File: src/rtl/request_handler_pkg.sv
// Shared definitions for the two-byte request handler: FSM encodings,
// device count and the address-valid test.
package request_handler_pkg;

   typedef enum logic [2:0] {
      IDLE         = 3'd0,
      WAIT_ADDR    = 3'd1,
      DECODE       = 3'd2,
      WAIT_RELEASE = 3'd3
   } state_t;

   localparam int DEVICE_COUNT = 32;
   localparam int ADDR_LIMIT   = DEVICE_COUNT;
   localparam int SEL_W        = $clog2(DEVICE_COUNT);

   function automatic logic addr_valid(input logic [7:0] addr);
      return addr < 8'(ADDR_LIMIT);
   endfunction

endpackage

File: src/rtl/request_handler_if.sv
// Byte input from the UART receiver and the decoded request outputs.
interface request_handler_if;
   import request_handler_pkg::*;

   logic                    enable;
   logic [7:0]              received_data;
   logic                    has_request;
   logic [7:0]              request;
   logic                    device_selected;
   logic [DEVICE_COUNT-1:0] device_selector;
   logic [2:0]              debug_state;

   modport master (
      output enable, received_data,
      input  has_request, request, device_selected, device_selector, debug_state
   );

   modport slave (
      input  enable, received_data,
      output has_request, request, device_selected, device_selector, debug_state
   );

endinterface

File: src/rtl/request_handler_onehot_decoder.sv
// 5-bit address to 32-bit one-hot decode; all zeros when en is low.
module onehot_decoder
   import request_handler_pkg::*;
(
   input  logic [SEL_W-1:0]        addr,
   input  logic                    en,
   output logic [DEVICE_COUNT-1:0] onehot
);

   always_comb begin
      onehot = '0;
      if (en) onehot[addr] = 1'b1;
   end

endmodule

File: src/rtl/request_handler.sv
// Two-byte request decoder: code byte, then device address byte, then a
// registered one-hot device select with a single-cycle request strobe.
module request_handler
   import request_handler_pkg::*;
#(
   parameter int TIMEOUT_CYCLES = 50000
)
(
   input  logic             clock,
   input  logic             reset_n,
   request_handler_if.slave bus
);

   localparam int CNT_W = (TIMEOUT_CYCLES > 1) ? $clog2(TIMEOUT_CYCLES) : 1;
   localparam logic [CNT_W-1:0] CNT_LAST = CNT_W'(TIMEOUT_CYCLES - 1);

   state_t                  state;
   logic [CNT_W-1:0]        idle_cnt;
   logic [7:0]              pend_code;
   logic [7:0]              pend_addr;
   logic                    has_request_r;
   logic [7:0]              request_r;
   logic                    selected_r;
   logic [DEVICE_COUNT-1:0] selector_r;
   logic [DEVICE_COUNT-1:0] dec_out;
   logic                    addr_ok;

   assign addr_ok = addr_valid(pend_addr);

   onehot_decoder u_dec (
      .addr   (pend_addr[SEL_W-1:0]),
      .en     (addr_ok),
      .onehot (dec_out)
   );

   always_ff @(posedge clock) begin
      if (!reset_n) begin
         state         <= IDLE;
         idle_cnt      <= '0;
         pend_code     <= '0;
         pend_addr     <= '0;
         has_request_r <= 1'b0;
         request_r     <= '0;
         selected_r    <= 1'b0;
         selector_r    <= '0;
      end else begin
         has_request_r <= 1'b0;
         case (state)
            IDLE: begin
               if (bus.enable) begin
                  pend_code <= bus.received_data;
                  state     <= WAIT_ADDR;
               end
            end
            WAIT_ADDR: begin
               if (bus.enable) begin
                  pend_addr <= bus.received_data;
                  idle_cnt  <= '0;
                  state     <= DECODE;
               end else if (idle_cnt == CNT_LAST) begin
                  // Receiver went quiet mid-transaction: drop the code byte.
                  idle_cnt  <= '0;
                  pend_code <= '0;
                  state     <= IDLE;
               end else begin
                  idle_cnt <= idle_cnt + 1'b1;
               end
            end
            DECODE: begin
               selector_r <= dec_out;
               selected_r <= addr_ok;
               if (addr_ok) begin
                  request_r     <= pend_code;
                  has_request_r <= 1'b1;
               end
               state <= WAIT_RELEASE;
            end
            WAIT_RELEASE: begin
               if (!bus.enable) state <= IDLE;
            end
            default: state <= IDLE;
         endcase
      end
   end

   assign bus.has_request     = has_request_r;
   assign bus.request         = request_r;
   assign bus.device_selected = selected_r;
   assign bus.device_selector = selector_r;
   assign bus.debug_state     = state;

endmodule

File: src/flat_wrapper.sv
// flat-port wrapper written by rule: the top's interface ports become plain ports
module request_handler_flat import request_handler_pkg::*;
#(
   parameter int TIMEOUT_CYCLES = 50000
)
  (clock, reset_n, bus_enable, bus_received_data, bus_has_request, bus_request, bus_device_selected, bus_device_selector, bus_debug_state);
  request_handler_if bus_i ();
  input  logic clock;
  input  logic reset_n;
  input wire logic [$bits(bus_i.enable)-1:0] bus_enable;
  input wire logic [$bits(bus_i.received_data)-1:0] bus_received_data;
  output wire logic [$bits(bus_i.has_request)-1:0] bus_has_request;
  output wire logic [$bits(bus_i.request)-1:0] bus_request;
  output wire logic [$bits(bus_i.device_selected)-1:0] bus_device_selected;
  output wire logic [$bits(bus_i.device_selector)-1:0] bus_device_selector;
  output wire logic [$bits(bus_i.debug_state)-1:0] bus_debug_state;
  assign bus_i.enable = bus_enable;
  assign bus_i.received_data = bus_received_data;
  assign bus_has_request = bus_i.has_request;
  assign bus_request = bus_i.request;
  assign bus_device_selected = bus_i.device_selected;
  assign bus_device_selector = bus_i.device_selector;
  assign bus_debug_state = bus_i.debug_state;
  request_handler #(.TIMEOUT_CYCLES(TIMEOUT_CYCLES)) u_core (.clock(clock), .reset_n(reset_n), .bus(bus_i));
endmodule
File: config.mk
export PLATFORM = ihp-sg13g2
export DESIGN_NAME = request_handler_flat
export DESIGN_NICKNAME = d
export VERILOG_FILES = /design/src/rtl/request_handler_pkg.sv /design/src/rtl/request_handler_if.sv /design/src/rtl/request_handler_onehot_decoder.sv /design/src/rtl/request_handler.sv /design/src/flat_wrapper.sv
export SDC_FILE = /design/constraint.sdc
export NUM_CORES = 1
export LEC_CHECK = 0
export ABC_CLOCK_PERIOD_IN_PS = 3300
export BUFFER_PORTS_ARGS = -buffer_cell sg13g2_buf_4
export CORE_MARGIN = 25
export CORE_UTILIZATION = 35
export DETAILED_ROUTE_END_ITERATION = 10
export PLACE_DENSITY = 0.66
export SLEW_MARGIN = 10
export SYNTH_ARGS = -nofsm -noshare
export SYNTH_HDL_FRONTEND = slang
export SYNTH_HIERARCHICAL = 1
export SYNTH_SLANG_ARGS = --single-unit
File: constraint.sdc
create_clock -name clock -period 3.3 [get_ports clock]
set_clock_uncertainty 0.1 [all_clocks]
set_input_delay 0.495 -clock clock [delete_from_list [all_inputs] [get_ports clock]]
set_output_delay 0.495 -clock clock [all_outputs]
set_load 0.02 [all_outputs]
==> run summary, run 1 <==
Worst path required time: 3420 ps
Synth unique cells: 26
Full die area: 0.0357 mm²
Clock slew at reported path FFs: 30 ps
Worst skew pair latency: 340 ps
Grt ovf: 0
Total negative setup slack: 0 ps
Critical path's top delay family: simple AND/OR/NAND/NOR gates
Fin crit share: 45.9%
Outcome: finished with violations
Max-fanout violation count: 1
Routed WL: 12,100 µm
Routed vias: 2,951
Cells after Synth: 394
Final setup vio count: 0
Largest net degree at the start of global routing: 17
H-tree Lvls: 4
DRT iter0 DRCs: 125
CP Data Arrival Time: 1630 ps
F_max: 0.660 GHz
Initial Utilization: 35.9%
Startpoint class of the critical path: flop
N_taps: 0
Drt wl/cell: 21.8 µm
Lkg Pwr: 678 nW
TritonCTS clock tree: built
Max Cap Viol: 0
CTS Sinks: 76
Share of layout cells above drive strength 1: 16.3%
CP Cell Sequence: nand2b_2, nor3_1, nand4_1, nand2b_1, mux2_1
All-layer global routing usage: 4.74%
Simple-Gate Fraction of Synth Area: 29.3%
First-pass DRT Iterations: 4
Metal4 WL: 112 µm
Post-CTS Repair Setup Buffers: 0
# rows: 36
WHS Path Cells: 2
Die height: 189 µm
Min-Delay Endpoint: u_core/bus.request[3]
Most frequent cells in the layout: dfrbpq_1 (76), tiehi (76), nand2_1 (61), buf_4 (55), a21oi_1 (51)
Vias/cell: 5.35
Hold Path Origin: u_core/pend_code[3]
First-pass GRT wire length: 19,600 µm
Compound-cell area share of the yosys netlist: 6.85%
Metal3 wire len: 5430 µm
Core area: 0.0188 mm²
R2R Path Start: u_core/bus.debug_state[0]
Final hold vios: 0
Largest family of logic cells by synthesized area: simple AND/OR/NAND/NOR gates
Post-synthesis xor/xnor area fraction: 3.22%
Vias in the first global route: 3,089
Final core occ: 45.3%
DIE WIDTH: 189 µm
Mux cell area share after synthesis: 2.15%
RSZ-0062 raised after global routing: no
Gpl congestion: 0.507
Initial antenna violation count: 0
Reg2reg path depth: 5
Final net count: 561
Hold buffers post-CTS: 0
Clk root buf: buf_4
Hold_ws: 203 ps
DRC Markers: 0
Max incr delay on CP: 280 ps
Total power: 2.00 mW
DP HPWL: 9570 µm
Shortest period the worst path allows: 1510 ps
Post-CTS sizing: 0
Slew @ Worst Pin: 311 ps
Avg Synthesized Cell Area: 17.1 µm²
# diodes: 0
CP max FO: 8
Critical-path top delay cell: nor3_1
Maximum VDD drop: 3.39 mV
Area Growth Syn to Fin: 26.3%
Worst hold path type: reg -> reg
Routed Antenna Nets: 0
WL Metal2: 6520 µm
Deepest clock path buffer count: 2
Boundary Pins: 56
Highest routed metal layer: Metal4
P per Cell Area: 235 mW/mm²
R2R setup slack: 1790 ps
Final Slew Violations: 0
Mapped cell area: 0.00675 mm²
Setup Crit Path Kind: reg -> reg
Slew HR: 87.6%
Failing checks: max-fanout violations
Kind of end point of the critical path: flop
CTS Buf Count: 17
Reg-to-reg endpoint: u_core/pend_code[7]
Synthesis warning total: 5
Seq/Total Area, Yosys: 55.1%
I/O Buffers: 54
Yosys reg bits: 76
Buf/Inv on CP: 0
-- layer usage --
layer	vias to the layer above	GRT usage, %
Metal4	0	0.0371
Metal5	-	0
Metal2	1310	11.7
Metal3	24	7.69
Metal1	1617	-
-- state kept, by name, summed over array words and instances (netlist names) --
signal,count
u_core/bus.device_selector,32
u_core/idle_cnt,16
u_core/bus.request,8
u_core/pend_addr,8
u_core/pend_code,8
u_core/bus.debug_state,2
u_core/bus.device_selected,1
u_core/bus.has_request,1
-- final cells by class --
cell class | count | area [µm²]
Clock buffer | 17 | 392
Clock inverter | 4 | 21.8
Fill cell | 1156 | 10300
Inverter | 2 | 10.9
Multi-Input combinational cell | 290 | 2810
Sequential cell | 76 | 3720
Tie cell | 77 | 559
Timing Repair Buffer | 86 | 1020
-- synth_stat cells --
library cell   n  area share, %
a21oi_1       51            6.9
and2_1        10            1.3
and3_1        11            2.1
buf_1         19            2.0
buf_2          4           0.54
buf_8          1           0.35
dfrbpq_1      76             55
inv_1          2           0.16
mux2_1         8            2.1
nand2_1       61            6.6
nand2_2        1           0.16
nand2b_1      37            5.0
nand2b_2       6            1.3
nand3_1       22            3.0
nand4_1        4           0.64
nor2_1        24            2.6
nor2b_1        2           0.27
nor3_1        23            3.1
nor3_2        11            2.7
nor4_1         1           0.16
nor4_2         1           0.32
or2_1          2           0.27
tiehi          1           0.11
tielo          1           0.11
xnor2_1        3           0.64
xor2_1        12            2.6
-- report_power, final --
part	total, mW	switching [mW]	internal, mW
Clock	0.612	0.242	0.369
Sequential	1.28	0.00839	1.27
Combinational	0.114	0.0693	0.0443
Total	2.00	0.320	1.68
-- stage by stage --
| step | cells | area, µm² | setup slack [ps] |
|---|---|---|---|
| 2_1_floorplan | 469 | 7300 | 2000 |
| 3_3_place_gp | 531 | 8120 | 1730 |
| 3_5_place_dp | 531 | 8120 | 1700 |
| 4_1_cts | 552 | 8530 | 1780 |
| 5_1_grt | 552 | 8530 | 1600 |
| 6_report | 552 | 8530 | 1790 |
-- worst max path at each step --
stage | start | endpoint | slack, ps | cells after the start
floorplan | u_core/bus.debug_state[1] | u_core/pend_code[0] | 2000 | 6
global placement | reset_n | u_core/bus.device_selector[18] | 1730 | 7
detailed placement | reset_n | u_core/bus.device_selector[21] | 1700 | 7
CTS | u_core/bus.debug_state[0] | u_core/pend_code[2] | 1780 | 5
global route | u_core/bus.debug_state[0] | u_core/pend_code[7] | 1600 | 5
finish | u_core/bus.debug_state[0] | u_core/pend_code[7] | 1790 | 5
-- worst min-delay path, stage by stage, from the launching register on --
cell and delay [ps]:
dfrbpq_1 180, nand3_1 40, a21oi_1 50
-- logic make-up (layout without fill, tap and decap cells) --
kind of cell              Yosys count  count (layout)
other                               2              77
AOI/OAI and AO/OA                  51              51
and+or+nand+nor                   216             216
DFF                                76              76
xor gates and xnor gates           15              15
muxes                               8               8
buffers and inverters              26             109
(Power assumes the default switching activity.)
==> inputs of run 2 (changes only) <==
- ABC_AREA: default -> 1
- ABC_CLOCK_PERIOD_IN_PS: 3300 -> 1200
- PLACE_DENSITY: 0.66 -> 0.68
- clock period: 3.3 -> 1.2 ns (I/O delays scaled with it)
==> run summary, run 2 <==
RSZ-0062 raised after global routing: yes
# diodes: 0 (unchanged)
Initial Utilization: 36.3% (+0.42 points)
Die height: 187 µm (-1.2%)
N_taps: 0 (unchanged)
Min-Delay Endpoint: u_core/bus.request[3]
Outcome: finished with violations
Clock slew at reported path FFs: 30 ps (about the same)
Slew @ Worst Pin: 209 ps (-102 ps)
Routed Antenna Nets: 0 (unchanged)
Commonest non-fill, non-tap cell in the layout: tiehi
Shortest period the worst path allows: 1300 ps (-216 ps)
Largest register FFs: 32 (unchanged)
Synthesis warning total: 5 (unchanged)
CP Data Arrival Time: 1420 ps (-210 ps)
I/O Buffers: 54 (unchanged)
Final net count: 639 (+14%)
Boundary Pins: 56 (unchanged)
Kind of end point of the critical path: flop
Yosys reg bits: 76 (unchanged)
CTS Buf Count: 17 (unchanged)
Synth area leader: dfrbpq_1
DIE WIDTH: 187 µm (-1.2%)
Worst skew pair latency: 330 ps (about the same)
Reg2reg path depth: 8 (+3)
Most frequent cells in the layout: tiehi (76), inv_1 (64), dfrbpq_1 (63), nor2_1 (60), a21oi_1 (57)
Failing checks: max-fanout violations, negative setup slack
Seq/Total Area, Yosys: 57.0% (+1.9 points)
Mapped cell area: 0.00653 mm² (-3.4%)
Worst hold path type: reg -> reg
WHS Path Cells: 2 (unchanged)
Gpl congestion: 0.484 (-4.5%)
# rows: 35 (-2.8%)
R2R setup slack: -100 ps (-1880 ps)
Share of layout cells above drive strength 1: 24.1% (+7.8 points)
Commonest cells post-synth: dfrbpq_1 (76), nor2_1 (76), inv_1 (64), a21oi_1 (57), o21ai_1 (51)
Cells after Synth: 427 (+8.4%)
First-pass DRT Iterations: 4 (unchanged)
Worst slack, placed: -26.8 ps (-1720 ps)
Max-fanout violation count: 1 (unchanged)
Drt wl/cell: 20.5 µm (-6.2%)
Slew HR: 91.7% (+4.1 points)
Synth unique cells: 24 (-7.7%)
Vias in the first global route: 3,216 (+4.1%)
Reg-to-reg endpoint: u_core/idle_cnt[15]
CTS Sinks: 76 (unchanged)
Startpoint class of the critical path: flop
Synth area leaders: dfrbpq_1 (57%), nor2_1 (8.5%), a21oi_1 (7.9%), o21ai_1 (7.1%), inv_1 (5.3%)
Initial antenna violation count: 0 (unchanged)
Synth Flop Type: dfrbpq_1
Fillers: 1,036 (-10%)
DP HPWL: 9780 µm (+2.2%)
First-pass GRT wire length: 19,700 µm (+0.37%)
Max Cap Viol: 0 (unchanged)
Final hold vios: 0 (unchanged)
DRC Markers: 0 (unchanged)
Grt ovf: 0 (unchanged)
Hold Path Origin: u_core/bus.request[3]
Lkg Pwr: 613 nW (-9.6%)
Maximum VDD drop: 13.7 mV (+300%)
Routed vias: 3,232 (+9.5%)
Post-synth top area share: 57.0% (+1.9 points)
Setup Crit Path Kind: reg -> reg
R2R Path Start: u_core/idle_cnt[5]
Total negative setup slack: -104 ps (-104 ps)
Worst Setup Slack, final: -98.3 ps (-1880 ps)
Final setup vio count: 2 (+2)
Full die area: 0.0348 mm² (-2.5%)
Area Growth Syn to Fin: 37.9%
All-layer global routing usage: 5.00% (+0.26 points)
P per Cell Area: 658 mW/mm² (+180%)
TritonCTS clock tree: built
Largest net degree at the start of global routing: 17 (unchanged)
CP max FO: 4 (-4)
Fin crit share: 108% (+62 points)
H-tree Lvls: 4 (unchanged)
Clk root buf: buf_4
F_max: 0.770 GHz (+17%)
Avg Synthesized Cell Area: 15.3 µm² (-11%)
DRT iter0 DRCs: 101 (-19%)
Vias/cell: 5.13 (-4.0%)
Routed WL: 12,900 µm (+7.0%)
Core area: 0.0180 mm² (-4.5%)
Deepest clock path buffer count: 2 (unchanged)
Final Slew Violations: 0 (unchanged)
Worst path required time: 1320 ps (-2100 ps)
run 2: stage by stage:
step / total power [mW] / cell area (µm²) / hold slack, ps / utilization [%] / std cells
after floorplan: 3.96 / 7070 / 175 / - / 502
after global placement: 4.20 / 8090 / 180 / 45.0 / 578
after detailed placement: 4.21 / 8090 / 182 / 45.0 / 578
after CTS: 5.92 / 8730 / 192 / 48.6 / 617
after global routing: 6.12 / 9000 / 210 / 50.1 / 630
final: 5.92 / 9000 / 188 / 50.1 / 630
run 2: power breakdown:
part | switching [mW] | total [mW] | internal [mW]
Sequential | 0.0617 | 3.67 | 3.60
Combinational | 0.324 | 0.568 | 0.244
Clock | 0.673 | 1.69 | 1.01
run 2: area by class of cell:
| class | instances | area [µm²] | area share, % |
|---|---|---|---|
| multi-input cells | 257 | 2330 | 25.9 |
| clock buffers | 17 | 392 | 4.36 |
| repair buffers | 128 | 1540 | 17.1 |
| tie cells | 77 | 559 | 6.21 |
| inverters | 71 | 414 | 4.60 |
| flip-flops and latches | 76 | 3750 | 41.6 |
| clock inverters | 4 | 21.8 | 0.242 |
run 2: cells by family after synthesis:
| family | synth area share, % |
|---|---|
| other | 0.222 |
| flip-flops | 57.0 |
| AND/OR/NAND/NOR | 18.5 |
| buffers and inverters | 8.98 |
| AO/OA/AOI/OAI | 15.2 |
run 2: per-layer routing:
| layer | GRT usage, % | up-vias | wire length (µm) |
|---|---|---|---|
| Metal4 | 0 | 0 | 378 |
| Metal2 | 12.5 | 1398 | 6970 |
| Metal1 | - | 1763 | - |
| Metal3 | 8.03 | 71 | 5560 |
| Metal5 | 0 | - | 0 |
run 2: critical path, cell delays in order (launching register included):
cell and delay, ps:
dfrbpq_2 200, nand2_2 60, nor2_2 80, nand4_1 210
nor3_2 160, buf_1 100, nand4_1 130, nand2_1 100
nor2b_2 40
run 2: what timing repair did:
action                                  4_1_cts  5_1_grt
setup buffers                                 8       13
hold buffers                                 10        0
endpoints found under the setup margin        2       35
hold endpoints to repair                     11        0
pin swaps                                     4       13
gates resized for setup                       1       51
run 2: worst max-delay path by stage:
stage | from | to | slack [ps] | depth (start not counted)
6_report | u_core/idle_cnt[5] | u_core/idle_cnt[15] | -100 | 8
5_1_grt | u_core/idle_cnt[5] | u_core/idle_cnt[15] | -130 | 8
4_1_cts | u_core/idle_cnt[5] | u_core/idle_cnt[15] | 10 | 7
3_5_place_dp | u_core/idle_cnt[1] | u_core/idle_cnt[15] | -30 | 7
3_3_place_gp | u_core/idle_cnt[1] | u_core/idle_cnt[15] | 20 | 7
2_1_floorplan | u_core/bus.debug_state[1] | u_core/idle_cnt[15] | 80 | 8
==> inputs of run 3 (changes only) <==
- CELL_PAD_IN_SITES_DETAIL_PLACEMENT: default -> 1
- CELL_PAD_IN_SITES_GLOBAL_PLACEMENT: default -> 2
- CORE_ASPECT_RATIO: default -> 1.25
- CORE_UTILIZATION: 35 -> 33
- PLACE_DENSITY: 0.68 -> 0.89
==> run summary, run 3 (synthesis gave the netlist of run 2 again) <==
Max-fanout violation count: 1 (unchanged)
WL Metal2: 8420 µm (+21%)
# diodes: 0 (unchanged)
Max incr delay on CP: 190 ps (-20 ps)
Routed Antenna Nets: 0 (unchanged)
Share of layout cells above drive strength 1: 22.4% (-1.7 points)
DRT iter0 DRCs: 123 (+22%)
Largest register FFs: 32 (unchanged)
Metal3 wire len: 5340 µm (-4.1%)
Area Growth Syn to Fin: 40.4%
# rows: 41 (+17%)
CTS Sinks: 76 (unchanged)
Lkg Pwr: 635 nW (+3.6%)
Final core occ: 47.2% (-2.9 points)
Grt ovf: 0 (unchanged)
Failing checks: max-fanout violations
Full die area: 0.0364 mm² (+4.7%)
Setup Crit Path Kind: reg -> reg
Routed WL: 13,800 µm (+7.2%)
Placed insts: 581 (+0.52%)
Boundary Pins: 56 (unchanged)
CP Cell Sequence: nand2_2, nor2_2, buf_1, nand3_1, nand2_2, nand2_2, inv_4, nor2_2, nor3_2
Gpl congestion: 0.504 (+4.2%)
Metal4 WL: 72 µm (-81%)
Maximum VDD drop: 10.6 mV (-23%)
P per Cell Area: 771 mW/mm² (+17%)
CTS Buf Count: 17 (unchanged)
CP max FO: 8 (+4)
DP HPWL: 10,800 µm (+11%)
Most frequent cells in the layout: tiehi (76), dfrbpq_1 (73), inv_1 (67), nor2_1 (58), a21oi_1 (56)
TritonCTS clock tree: built
Commonest non-fill, non-tap cell in the layout: tiehi
Vias in the first global route: 3,319 (+3.2%)
Critical Path Most Common Cell: nand2_2
Grt Metal2 use: 14.3% (+1.9 points)
DIE WIDTH: 176 µm (-5.8%)
All-layer global routing usage: 5.20% (+0.19 points)
Startpoint class of the critical path: flop
First-pass GRT wire length: 21,500 µm (+9.3%)
Final hold vios: 0 (unchanged)
Final Slew Violations: 0 (unchanged)
DRC Markers: 0 (unchanged)
Non-Filler Instances: 616 (-2.2%)
Deepest clock path buffer count: 2 (unchanged)
Worst hold path type: in -> reg
Clock slew at reported path FFs: 30 ps (about the same)
Final net count: 625 (-2.2%)
Metal3 Resource Use GR: 7.29% (-0.74 points)
Final setup vio count: 0 (-2)
Vias/cell: 5.08 (-0.89%)
Critical-path top delay cell: dfrbpq_1
Slew @ Worst Pin: 184 ps (-24.7 ps)
Max Cap Viol: 0 (unchanged)
Clk root buf: buf_8
CP Data Arrival Time: 1260 ps (-160 ps)
Worst path required time: 1270 ps (-50 ps)
RSZ-0062 raised after global routing: yes
H-tree Lvls: 4 (unchanged)
First-pass DRT Iterations: 4 (unchanged)
Initial Utilization: 33.6% (-2.7 points)
Outcome: finished with violations
N_taps: 0 (unchanged)
Metal4 Use GR: 0% (unchanged)
Die height: 207 µm (+11%)
Worst skew pair latency: 290 ps (-40 ps)
Kind of end point of the critical path: flop
Core area: 0.0194 mm² (+8.0%)
GR peak layer: Metal2
I/O Buffers: 54 (unchanged)
F_max: 0.839 GHz (+8.9%)
Routed vias: 3,132 (-3.1%)
Fin crit share: 99.4% (-8.8 points)
Initial antenna violation count: 0 (unchanged)
Drt wl/cell: 22.5 µm (+9.6%)
Fillers: 1,374 (+33%)
Shortest period the worst path allows: 1190 ps (-106 ps)
Slew HR: 92.7% (+0.99 points)
Largest net degree at the start of global routing: 17 (unchanged)
==> run 3: cell types whose count changed in the layout (fill, tap and decap cells not counted), moves of 3 or more <==
cell | before | now
inv_2 | 9 | 6
buf_16 | 0 | 16
dfrbpq_1 | 63 | 73
dlygate4sd3_1 | 10 | 7
dfrbpq_2 | 13 | 3
buf_1 | 45 | 37
buf_8 | 22 | 4
inv_1 | 64 | 67
==> run 3: through the flow <==
stage                     TNS (ps)  instance area [µm²]  setup slack, ps  hold WS, ps  power (mW)
after detailed placement     -5.14                 8060            -5.14          185        4.21
after floorplan                  0                 7070             77.9          175        3.96
final                            0                 9160             7.51         27.8        7.06
after global routing          -514                 9160            -80.8         18.2        7.30
after CTS                        0                 8950             4.26         14.6        7.10
after global placement           0                 8060             63.7          182        4.19
==> run 3: final cells by class <==
type | instances | area (µm²) | share of cell area (%)
clock buffer | 17 | 749 | 8.18
clock inverter | 4 | 21.8 | 0.238
inverter | 71 | 408 | 4.46
multi-input combinational | 257 | 2340 | 25.5
sequential | 76 | 3730 | 40.7
tie | 77 | 559 | 6.10
timing repair buffer | 114 | 1360 | 14.9
==> run 3: power breakdown <==
part,internal (mW),total [mW],switching [mW]
combinational,0.232,0.564,0.332
sequential,3.61,3.67,0.0628
clock,2.00,2.83,0.828
total,5.84,7.06,1.22
==> run 3: final timing paths <==
kind / start / end / slack, ps / cells after the start
min reg2reg: u_core/bus.request[2] / u_core/bus.request[2] / 190 / 2
min: bus_received_data[2] / u_core/pend_addr[2] / 30 / 3
max: u_core/idle_cnt[2] / u_core/pend_code[2] / 8 / 9
max reg2reg: u_core/idle_cnt[2] / u_core/pend_code[2] / 8 / 9
==> run 3: timing repair <==
action,CTS,global route
setup buffers,1,6
endpoints found under the hold margin,8,0
resized for setup,1,39
hold buffers,7,0
pin swaps,1,9
setup endpoints to repair,1,42
==> run 3: metal layers <==
metal	part of all wire (%)	vias to the layer above
Metal2	61	1379
Metal5	0	-
Metal4	0.52	0
Metal1	-	1738
Metal3	39	15
==> run 3: critical path, delay by kind of cell, from the launching register on <==
kind / cells / cell delay (ps)
flops: 1 / 190
buf+inv: 2 / 180
simple gates: 7 / 590
